### src/rtl/data_memory_arbiter.sv
// data_memory_arbiter: shares one single-port data memory between requester A
// (CPU data side) and requester B (loader/debug side). At most one access is
// issued per cycle; the winner's access completes in its grant cycle and a
// registered completion (rvalid + rdata) follows one cycle later.
//
// Build option:
//   DATA_ARB_ROUND_ROBIN_EN  - defined: simultaneous requests alternate,
//                              starting with B after reset.
//                              undefined: fixed priority, A always wins a tie.
// Address width defaults to `DATA_BITS-2 (word addressing of a byte space).

`ifndef DATA_BITS
`define DATA_BITS 12
`endif

module data_memory_arbiter #(
  parameter int ADDR_W = `DATA_BITS - 2
) (
  input  logic              clock,
  input  logic              reset,

  input  logic              a_req,
  input  logic [ADDR_W-1:0] a_addr,
  input  logic              a_wren,
  input  logic [3:0]        a_byteena,
  input  logic [31:0]       a_wdata,
  output logic              a_gnt,
  output logic              a_rvalid,
  output logic [31:0]       a_rdata,

  input  logic              b_req,
  input  logic [ADDR_W-1:0] b_addr,
  input  logic              b_wren,
  input  logic [3:0]        b_byteena,
  input  logic [31:0]       b_wdata,
  output logic              b_gnt,
  output logic              b_rvalid,
  output logic [31:0]       b_rdata,

  output logic [ADDR_W-1:0] mem_address,
  output logic [3:0]        mem_byteena,
  output logic [31:0]       mem_data,
  output logic              mem_wren,
  input  logic [31:0]       mem_q
);

`ifdef DATA_ARB_ROUND_ROBIN_EN
  localparam bit ROUND_ROBIN = 1'b1;
`else
  localparam bit ROUND_ROBIN = 1'b0;
`endif

  // 1 = B won the most recent arbitration; only changes on a grant.
  logic last_b;
  logic grant_a;
  logic grant_b;
  logic tie_pick_b;

  // On a tie, round-robin hands the slot to whoever did not win last time;
  // fixed priority always leaves a tie with A.
  assign tie_pick_b = ROUND_ROBIN && !last_b;

  // Pick at most one requester; reset suppresses every grant immediately.
  always_comb begin
    grant_a = 1'b0;
    grant_b = 1'b0;
    if (!reset) begin
      if (a_req && b_req) begin
        grant_a = !tie_pick_b;
        grant_b = tie_pick_b;
      end else begin
        grant_a = a_req;
        grant_b = b_req;
      end
    end
  end

  assign a_gnt = grant_a;
  assign b_gnt = grant_b;

  // Steer the winner onto the memory port; an idle port drives all zeros.
  always_comb begin
    mem_address = '0;
    mem_byteena = '0;
    mem_data    = '0;
    mem_wren    = 1'b0;
    if (grant_a) begin
      mem_address = a_addr;
      mem_byteena = a_byteena;
      mem_data    = a_wdata;
      mem_wren    = a_wren;
    end else if (grant_b) begin
      mem_address = b_addr;
      mem_byteena = b_byteena;
      mem_data    = b_wdata;
      mem_wren    = b_wren;
    end
  end

  // Completion for side A: strobe for one cycle, capture the word read during the grant.
  always_ff @(posedge clock or posedge reset) begin
    if (reset) begin
      a_rvalid <= 1'b0;
      a_rdata  <= '0;
    end else begin
      a_rvalid <= grant_a;
      if (grant_a) begin
        a_rdata <= mem_q;
      end
    end
  end

  // Completion for side B: same behaviour as side A.
  always_ff @(posedge clock or posedge reset) begin
    if (reset) begin
      b_rvalid <= 1'b0;
      b_rdata  <= '0;
    end else begin
      b_rvalid <= grant_b;
      if (grant_b) begin
        b_rdata <= mem_q;
      end
    end
  end

  // Remember which side won the latest arbitration; idle cycles leave it alone.
  always_ff @(posedge clock or posedge reset) begin
    if (reset) begin
      last_b <= 1'b0;
    end else if (grant_a || grant_b) begin
      last_b <= grant_b;
    end
  end

endmodule

### config.mk
export PLATFORM = asap7
export DESIGN_NAME = data_memory_arbiter
export DESIGN_NICKNAME = d
export VERILOG_FILES = /design/src/rtl/data_memory_arbiter.sv
export SDC_FILE = /design/constraint.sdc
export NUM_CORES = 1
export LEC_CHECK = 0
export BUFFER_PORTS_ARGS = -buffer_cell BUFx2_ASAP7_75t_R
export CORE_ASPECT_RATIO = 2
export CORE_MARGIN = 1
export CORE_UTILIZATION = 43
export CORNER = BC
export DETAILED_ROUTE_END_ITERATION = 7
export PLACE_DENSITY = 0.79
export SLEW_MARGIN = 20
export SYNTH_ARGS = -nofsm -noshare
export SYNTH_HDL_FRONTEND = slang
export SYNTH_SLANG_ARGS = --single-unit
### constraint.sdc
# times in ps, capacitances in fF
create_clock -name clock -period 130 [get_ports clock]
set_input_delay 0 -clock clock [delete_from_list [all_inputs] [get_ports clock]]
set_output_delay 0 -clock clock [all_outputs]
set_load 5 [all_outputs]
==> results of run 1 <==
[final cells by class]
cell class	instances	area, sq um	area share
clock buffer	13	2.19	0.0250
inverter	69	3.13	0.0358
sequential	66	25.0	0.286
timing repair buffer	330	24.9	0.285
multi-input combinational	271	25.9	0.296
tap	120	3.50	0.0400
tie	66	2.89	0.0330
[report_power, final]
part / leakage (nW) / switching [mW] / internal, mW / total [mW]
Sequential: 8.07 / 0.0353 / 0.821 / 0.857
Combinational: 38.2 / 0.576 / 0.457 / 1.03
Clock: 2.00 / 0.268 / 0.446 / 0.715
[placed cells by master (no fill, tap or decap)]
master	netlist	layout
AND3x1	47	47
BUFx3	14	8
INVx8	1	1
BUFx12f	3	1
AND3x4	1	1
DFFASRHQNx1	66	66
OR3x1	32	32
OA21x2	111	111
TIEHIx1	1	66
BUFx12	0	1
OR4x1	32	32
INVx2	0	1
BUFx2	22	316
AND2x2	48	48
BUFx10	0	8
BUFx4	0	1
BUFx6f	4	8
INVx1	68	67
[metal layers]
layer  up-vias  GRT usage  share of wire
M1        2152          -              -
M2        2915      0.208           0.29
M3         470      0.247           0.52
M4         126     0.0371           0.13
M5           0     0.0483          0.065
M6           0          0              0
M7           -          0              0
[flip-flops by register name, summed over array words and instances, names as in the netlist]
register	cells
b_rvalid	1
a_rvalid	1
a_rdata	32
b_rdata	32
[kinds of logic (layout without fill, tap and decap cells)]
| logic type | count (synthesis) | count (layout) |
|---|---|---|
| buffers and inverters | 112 | 412 |
| other | 1 | 66 |
| and+or+nand+nor | 160 | 160 |
| AOI/OAI and AO/OA | 111 | 111 |
| DFF | 66 | 66 |
[critical path, stage by stage]
cell and delay (ps):
BUFx2 10, BUFx2 16, BUFx6f 24, AND3x1 28, OA21x2 16, BUFx2 19
[metrics by stage]
step                power, mW  instance area, sq um
floorplan                1.55                  61.1
CTS                      2.61                  87.5
detailed placement       1.85                  80.2
finish                   2.60                  87.6
global route             2.67                  87.6
global placement         1.84                  80.2
[timing repair]
| action | in CTS | in global routing |
|---|---|---|
| hold endpoints to repair | 102 | 0 |
| hold buffers | 69 | 0 |
| resized for setup | 0 | 2 |
| setup buffers | 0 | 0 |
| endpoints found under the setup margin | 0 | 7 |
[final timing paths]
| kind | cells past startpoint | endpoint |
|---|---|---|
| max reg2reg | 2 | b_rdata[26] |
| max | 6 | mem_address[0] |
| min reg2reg | 2 | a_rdata[28] |
| max in group asynchronous | 6 | a_rdata[23] |
| min | 3 | a_rvalid |
| min in group asynchronous | 5 | b_rdata[4] |
==> results.sh, run 1 <==
export IMPL_port_buffers=244
export IMPL_setup_viol=0
export IMPL_via_count=5663
export IMPL_synth_comb_area_leader="simple AND/OR/NAND/NOR gates"
export IMPL_synth_avg_cell_area_sq_um=0.130
export IMPL_yosys_warnings=1
export IMPL_drcViolationCount=0
export IMPL_path_clk_slew_ps=10
export IMPL_place_ws_ps=12.1
export IMPL_tightest_slew_ps=69.0
export IMPL_skew_ps=0
export IMPL_synth_adder_area_share=0
export IMPL_yosysTopAreaCellShare=0.429
export IMPL_async_flop_share=1.00
export IMPL_whs_ps=4.27
export IMPL_synth_cells=450
export IMPL_grt_overflow_total=0
export IMPL_power_density_nw_per_um2=29700
export IMPL_cp_startpoint="b_req"
export IMPL_hold_start="a_req"
export IMPL_dieArea_sq_um=189
export IMPL_setup_worst_path_end_class="output pin"
export IMPL_antenna_cells=0
export IMPL_cts_made_buffers=9
export IMPL_die_h_um=18.5
export IMPL_r2r_slack_ps=46
export IMPL_cts_buffer_depth=2
export IMPL_hpwl_mm=1.38
export IMPL_synth_xor_area_frac=0
export IMPL_wirelength_mm=1.77
export IMPL_ys_flop_type="DFFASRHQNx1"
export IMPL_outcome="completed"
export IMPL_grt_usage=0.111
export IMPL_worstPathArrival_ps=128
export IMPL_pin_count=245
export IMPL_syn_area_sq_um=58.3
export IMPL_hold_violations=0
export IMPL_drv_cap=0
export IMPL_ys_top_cells_by_count="OA21x2, INVx1, DFFASRHQNx1, AND2x2, AND3x1"
export IMPL_gp_congestion=0.597
export IMPL_nFillCells=695
export IMPL_clock_sinks=66
export IMPL_finalNonFillerCells=935
export IMPL_fmax_mhz=7820
export IMPL_wl_m4_um=223
export IMPL_fin_ws_ps=2.05
export IMPL_synth_compound_area_share=0.194
export IMPL_synth_top_area_cell="DFFASRHQNx1"
export IMPL_yosys_area_share_simple=0.250
export IMPL_ys_seq_area_frac=0.429
export IMPL_m3_length_um=913
export IMPL_die_width_um=10.2
export IMPL_postRouteAntennaNets=0
export IMPL_core_area_sq_um=132
export IMPL_r2r_start="b_rdata[26]"
export IMPL_required_ps=130
export IMPL_hold_path_class="in2reg"
export IMPL_grt_first_pass_wirelength_mm=2.66
export IMPL_initial_utilization=0.441
export IMPL_drive_gt1_frac=0.620
export IMPL_tns_ps=0
export IMPL_synth_seq_cells=66
export IMPL_grt_pass1_vias=5459
export IMPL_place_inst=853
export IMPL_synthDistinctLibCells=14
export IMPL_fin_crit_ps=128
export IMPL_root_buffer="BUFx4"
export IMPL_critical_path_class="in2out"
export IMPL_p_leak_nw=48.3
export IMPL_drt_initial_drc_count=128
export IMPL_wl_per_cell_um=1.89
export IMPL_grt_max_degree=48
export IMPL_slew_limit_headroom=0.784
export IMPL_area_delta_synth_final_pct=50.2
export IMPL_fin_crit_sh=0.984
export IMPL_num_nets_final=943
export IMPL_cts_tree="done"
export IMPL_yosysMostFrequentCell="OA21x2"
export IMPL_synth_area_leaders="DFFASRHQNx1, OA21x2, AND2x2, AND3x1, OR4x1"
export IMPL_clkLatencyLatePin_ps=46
export IMPL_viasPerCell=6.06
export IMPL_fin_util=0.663
export IMPL_vdd_ir_drop_max_mv=9.43
export IMPL_cp_start_kind="input pin"
export IMPL_dr_pass1_iters=4
export IMPL_drt_m2_wl_um=518
export IMPL_cp_max_fo=47
export IMPL_num_rows=60
export IMPL_cts_htree_levels=3
export IMPL_slew_viol_final=0
export IMPL_rsz0062_at_grt="no"
(Power assumes the default switching activity.)
==> inputs of run 2 (changes only) <==
ABC_AREA = 1   (was default)
CORE_UTILIZATION = 44   (was 43)
==> run 2 against run 1 <==
  * Sequential share of layout area decreased by 3.7 points
  * Sequential power decreased by 6.4%
  * Total power decreased by 2.9%
  * Global-route usage decreased by 0.44 points
  * Largest cell class unchanged
  * Die area increased by 7.0%
  * Routed wire length decreased by 1.6%
  * Final cell count increased by 13%
  * Setup slack improved by 1.8 ps
  * Utilization increased by 3.1 points
  * Synthesized cell count increased by 4.9%
  * Final area increased by 15%
==> results.sh, run 2 <==
export IMPL_outcome="completed"
export IMPL_rsz0062_at_grt="no"
export IMPL_layout_commonest_cell="BUFx2"
export IMPL_setup_worst_path_end_class="output pin"
export IMPL_path_clk_slew_ps=16
export IMPL_finalPower_mw=2.53
export IMPL_nFillCells=665
export IMPL_dr_pass1_iters=2
export IMPL_reg_top3="a_rdata x32, b_rdata x32"
export IMPL_yosysMostFrequentCell="INVx1"
export IMPL_tns_ps=0
export IMPL_cp_start_kind="flip-flop"
export IMPL_cts_tree="done"
export IMPL_die_width_um=10.6
export IMPL_cts_made_buffers=9
export IMPL_cts_buffer_depth=2
export IMPL_synth_cells=472
export IMPL_yosysTopAreaCellShare=0.388
export IMPL_gp_congestion=0.596
export IMPL_m3_length_um=942
export IMPL_skew_ps=0
export IMPL_root_buffer="BUFx4"
export IMPL_clkLatencyLatePin_ps=46
export IMPL_placed_area_sq_um=88.4
export IMPL_vdd_ir_drop_max_mv=9.09
export IMPL_grt_max_degree=67
export IMPL_wl_per_cell_um=1.65
export IMPL_num_rows=63
export IMPL_synth_area_leaders="DFFASRHQNx1, OAI21x1, NAND2x2, NAND2x1, NAND3x1"
export IMPL_hold_path_class="in2reg"
export IMPL_synth_top_area_cell="DFFASRHQNx1"
export IMPL_cpPeakStageDelay_ps=47
export IMPL_worstPathArrival_ps=126
export IMPL_tightest_slew_ps=156
export IMPL_setup_viol=0
export IMPL_cp_top_family="flip-flops"
export IMPL_syn_area_sq_um=64.6
export IMPL_postRouteAntennaNets=0
export IMPL_power_density_nw_per_um2=25100
export IMPL_fin_util=0.694
export IMPL_ys_top_cells_by_count="INVx1, OAI21x1, NAND2x1, DFFASRHQNx1, NAND2x2"
export IMPL_drv_cap=0
export IMPL_place_inst=901
export IMPL_path_buf_inv=2
export IMPL_synth_avg_cell_area_sq_um=0.137
export IMPL_grt_overflow_total=0
export IMPL_die_h_um=19.1
export IMPL_viasPerCell=5.42
export IMPL_grt_first_pass_wirelength_mm=2.77
export IMPL_fmax_mhz=7930
export IMPL_grt_usage=0.107
export IMPL_antenna_cells=0
export IMPL_slew_limit_headroom=0.512
export IMPL_port_buffers=244
export IMPL_initial_utilization=0.445
export IMPL_grt_pass1_vias=6011
export IMPL_yosys_warnings=1
export IMPL_area_delta_synth_final_pct=55.9
export IMPL_clock_sinks=66
export IMPL_final_cell_mix="BUFx2, INVx1, OAI21x1"
export IMPL_critical_path_slowest_cell="DFFASRHQNx1"
export IMPL_dieArea_sq_um=202
export IMPL_ys_flop_type="DFFASRHQNx1"
export IMPL_cts_htree_levels=3
export IMPL_async_flop_share=1.00
export IMPL_via_count=5734
export IMPL_critical_path_cell_chain="INVx1 > BUFx2"
export IMPL_hpwl_mm=1.35
export IMPL_drive_gt1_frac=0.510
export IMPL_required_ps=130
export IMPL_drcViolationCount=0
export IMPL_cp_max_fo=2
export IMPL_ys_seq_area_frac=0.388
export IMPL_fin_crit_sh=0.970
export IMPL_fin_crit_ps=126
export IMPL_slew_viol_final=0
export IMPL_num_nets_final=1056
export IMPL_stdcell_area_sq_um=101
export IMPL_core_area_sq_um=145
export IMPL_finalNonFillerCells=1057
export IMPL_wl_m4_um=181
export IMPL_drt_initial_drc_count=70
export IMPL_pin_count=245
export IMPL_p_leak_nw=53.3
export IMPL_synthDistinctLibCells=15
export IMPL_drt_m2_wl_um=461
export IMPL_wirelength_mm=1.74
export IMPL_critical_path_class="reg2out"
export IMPL_hold_violations=0
export IMPL_synth_seq_cells=66
run 2: cell type report:
type,count,area (sq um),share of cell area
Multi-Input combinational cell,258,31.0,0.308
Timing Repair Buffer,408,31.0,0.307
Sequential cell,66,25.0,0.249
Inverter,117,5.23,0.0520
Tap cell,126,3.67,0.0365
Tie cell,66,2.89,0.0287
Clock buffer,13,1.69,0.0168
Clock inverter,3,0.219,0.00217
run 2: worst register-to-register path, delay by kind of cell, from the launching register on:
kind                   cells  stage delay, ps
flip-flops                 1              40
AO/OA/AOI/OAI              1              13
buffers and inverters      1              13
AND/OR/NAND/NOR            1              16
run 2: kinds of logic (layout without fill, tap and decap cells):
family          after synthesis  in the layout  share of synthesized area
compound gates              111            111                      0.201
buf+inv                     147            541                      0.133
flops                        66             66                      0.388
other cells                   1             66                   0.000678
simple gates                147            147                      0.279
run 2: per-stage QoR:
| stage | hold slack [ps] | setup WS [ps] |
|---|---|---|
| 6_report | 0.581 | 3.84 |
| 5_1_grt | 0.0907 | 0.00620 |
| 4_1_cts | 0.992 | 1.80 |
| 3_5_place_dp | 18.9 | 10.4 |
| 3_3_place_gp | 18.4 | 12.0 |
| 2_1_floorplan | 0.589 | 3.45 |
run 2: final timing paths:
path / from / cells after the start / end / slack [ps]
setup / recovery: a_rdata[6] / 2 / a_rdata[6] / 4
hold / removal: b_req / 5 / b_rdata[27] / 0.6
setup reg to reg: b_rdata[15] / 3 / b_rdata[15] / 36
hold reg to reg: a_rdata[0] / 1 / a_rdata[0] / 38
max in group asynchronous: reset / 4 / a_rdata[9] / 72
min in group asynchronous: reset / 4 / b_rdata[6] / 14
run 2: timing repair:
item / in CTS / in global routing
setup endpoints to repair: 0 / 11
setup buffers: 0 / 9
hold buffers: 130 / 1
resized for setup: 0 / 2
hold endpoints to repair: 64 / 4
run 2: power by group:
part           internal, mW  leakage, nW  switching, mW  total (mW)
Sequential            0.746         7.53         0.0561       0.802
Combinational         0.421         44.2          0.686        1.11
Clock                 0.341         1.56          0.280       0.621
Total                  1.51         53.3           1.02        2.53
run 2: per-layer routing:
| layer | share of wire | GRT usage |
|---|---|---|
| M7 | 0 | 0 |
| M6 | 0 | 0 |
| M5 | 0.090 | 0.0639 |
| M4 | 0.10 | 0.0445 |
| M3 | 0.54 | 0.239 |
| M2 | 0.26 | 0.173 |
==> inputs of run 3 (changes only) <==
CORE_UTILIZATION = 49   (was 44)
PLACE_DENSITY = 0.83   (was 0.79)
clock period = 120 ps   (was 130 ps; I/O delays follow)
==> run 3 against run 2 <==
  * The flow now finishes with violations (setup timing)
  * Combinational power is 34% higher
  * Global-route usage is 2.6 points higher
  * Highest routed layer unchanged
  * Critical path depth is 4 higher
  * Critical endpoint is now mem_data[24]
==> results.sh, run 3 (same netlist as run 2, synthesis figures left out) <==
export IMPL_antenna_cells=0
export IMPL_reg_top3="a_rdata x32, b_rdata x32"
export IMPL_path_clk_slew_ps=9
export IMPL_fin_util=0.852
export IMPL_layout_commonest_cell="BUFx2"
export IMPL_required_ps=120
export IMPL_crit_top_cell="BUFx2"
export IMPL_cts_made_buffers=9
export IMPL_clock_sinks=66
export IMPL_area_delta_synth_final_pct=69.1
export IMPL_grt_max_degree=67
export IMPL_hpwl_mm=1.36
export IMPL_viasPerCell=5.75
export IMPL_hold_violations=0
export IMPL_hold_path_class="in2async"
export IMPL_critical_path_class="in2out"
export IMPL_wirelength_mm=2.13
export IMPL_grt_first_pass_wirelength_mm=3.07
export IMPL_core_area_sq_um=128
export IMPL_fin_crit_sh=1.03
export IMPL_register_area_sq_um=25.0
export IMPL_cts_htree_levels=3
export IMPL_cpPeakStageDelay_ps=29
export IMPL_wl_per_cell_um=1.93
export IMPL_power_frac_clock=0.250
export IMPL_topRoutingLayerUsed="M5"
export IMPL_setup_viol=18
export IMPL_gp_congestion=0.614
export IMPL_whs_ps=5.96
export IMPL_p_leak_nw=62.0
export IMPL_grt_pass1_vias=6300
export IMPL_drt_initial_drc_count=90
export IMPL_outcome="complete, but fails checks"
export IMPL_power_density_nw_per_um2=29100
export IMPL_p_seq_frac=0.280
export IMPL_drcViolationCount=0
export IMPL_tightest_slew_ps=155
export IMPL_grt_usage=0.133
export IMPL_wl_m4_um=285
export IMPL_path_buf_inv=3
export IMPL_initial_utilization=0.504
export IMPL_critical_path_slowest_cell="BUFx10"
export IMPL_cts_tree="done"
export IMPL_port_buffers=244
export IMPL_fin_ws_ps=-3.36
export IMPL_critical_path_cell_count=6
export IMPL_postRouteAntennaNets=0
export IMPL_cp_max_fo=15
export IMPL_via_count=6350
export IMPL_pin_count=245
export IMPL_netSwitchingFraction=0.381
export IMPL_multi_input_area_sq_um=31.5
export IMPL_drv_cap=0
export IMPL_p_int_mw=1.96
export IMPL_clkLatencyLatePin_ps=48
export IMPL_grt_overflow_total=0
export IMPL_num_nets_final=1114
export IMPL_cts_buffer_depth=2
export IMPL_power_frac_comb=0.470
export IMPL_cp_top_family="buffers and inverters"
export IMPL_setup_worst_path_end_class="output pin"
export IMPL_rsz0062_at_grt="yes"
export IMPL_drt_m2_wl_um=538
export IMPL_critical_path_cell_chain="BUFx2 > NOR2x2 > BUFx10 > NAND2x2 > OAI21x1 > BUFx2"
export IMPL_num_rows=59
export IMPL_slew_viol_final=0
export IMPL_vdd_ir_drop_max_mv=11.0
export IMPL_cp_start_kind="input pin"
export IMPL_p_sw_mw=1.21
export IMPL_die_width_um=10.1
export IMPL_die_h_um=18.2
export IMPL_root_buffer="BUFx4"
export IMPL_skew_ps=0
export IMPL_tns_ps=-27.6
export IMPL_drive_gt1_frac=0.577
export IMPL_dr_pass1_iters=3
export IMPL_ff2ff_path_depth=4
export IMPL_worstPathArrival_ps=123
export IMPL_fmax_mhz=8110
export IMPL_final_cell_mix="BUFx2, BUFx3, OAI21x1"
export IMPL_fin_crit_ps=123
export IMPL_violations="setup timing"
export IMPL_dieArea_sq_um=184
export IMPL_m3_length_mm=1.16
export IMPL_nFillCells=465
export IMPL_slew_limit_headroom=0.516
==> run 3: changes by cell type in the layout (fill, tap and decap cells not counted) <==
cell and delta:
BUFx10 +9, BUFx12 -2, BUFx12f +1, BUFx2 -64
BUFx3 +91, BUFx4 -8, BUFx4f +21, BUFx6f +10
INVx1 -31, INVx2 +31, INVx3 -3, NAND2x1 -8
NAND2x2 +8
==> run 3: repair_timing <==
action	CTS	global route
resized for setup	56	88
pin swaps	0	2
endpoints found under the setup margin	62	91
setup buffers	29	35
gates cloned	0	1
hold endpoints to repair	65	0
hold buffers	129	0
==> run 3: worst paths after layout <==
| path | start | endpoint | slack [ps] |
|---|---|---|---|
| worst max-delay path | reset | mem_data[24] | -3 |
| worst max register to register | b_rdata[14] | b_rdata[14] | 14 |
| max in group asynchronous | reset | b_rdata[18] | 74 |
| min in group clock | b_req | b_rdata[18] | 7 |
| worst min register to register | a_rdata[15] | a_rdata[15] | 39 |
| worst min-delay path | reset | a_rdata[17] | 6 |
==> run 3: power groups by stage <==
stage / Sequential [mW] / Clock (mW) / Combinational, mW
after global routing: 0.891 / 0.816 / 1.54
after global placement: 0.888 / 0 / 1.08
final: 0.887 / 0.793 / 1.49
after floorplan: 0.881 / 0 / 0.727
after CTS: 0.871 / 0.780 / 1.30
after detailed placement: 0.891 / 0 / 1.09
==> run 3: area by class of cell <==
| cell class | count | share of cell area |
|---|---|---|
| Tie cell | 66 | 0.0264 |
| Multi-Input combinational cell | 258 | 0.288 |
| Inverter | 117 | 0.0521 |
| Tap cell | 118 | 0.0315 |
| Sequential cell | 66 | 0.229 |
| Clock buffer | 13 | 0.0200 |
| Timing Repair Buffer | 466 | 0.352 |
==> run 3: stage by stage <==
stage / power [mW] / cells / setup WS [ps] / area (sq um)
5_1_grt: 3.24 / 1104 / -6.87 / 109
3_3_place_gp: 1.96 / 898 / -3.60 / 89.0
4_1_cts: 2.95 / 1069 / -2.20 / 104
2_1_floorplan: 1.61 / 537 / 2.51 / 67.5
3_5_place_dp: 1.98 / 898 / -6.81 / 89.0
6_report: 3.17 / 1104 / -3.36 / 109
==> run 3: metal layers <==
layer,global-route usage,up-vias
M4,0.0638,144
M3,0.303,552
M2,0.226,3285
M5,0.0552,0
M1,-,2369
M6,0,0
M7,0,-
==> run 3: worst min-delay path, delay by kind of cell <==
| family | cells | cell delay (ps) |
|---|---|---|
| buf+inv | 3 | 79 |
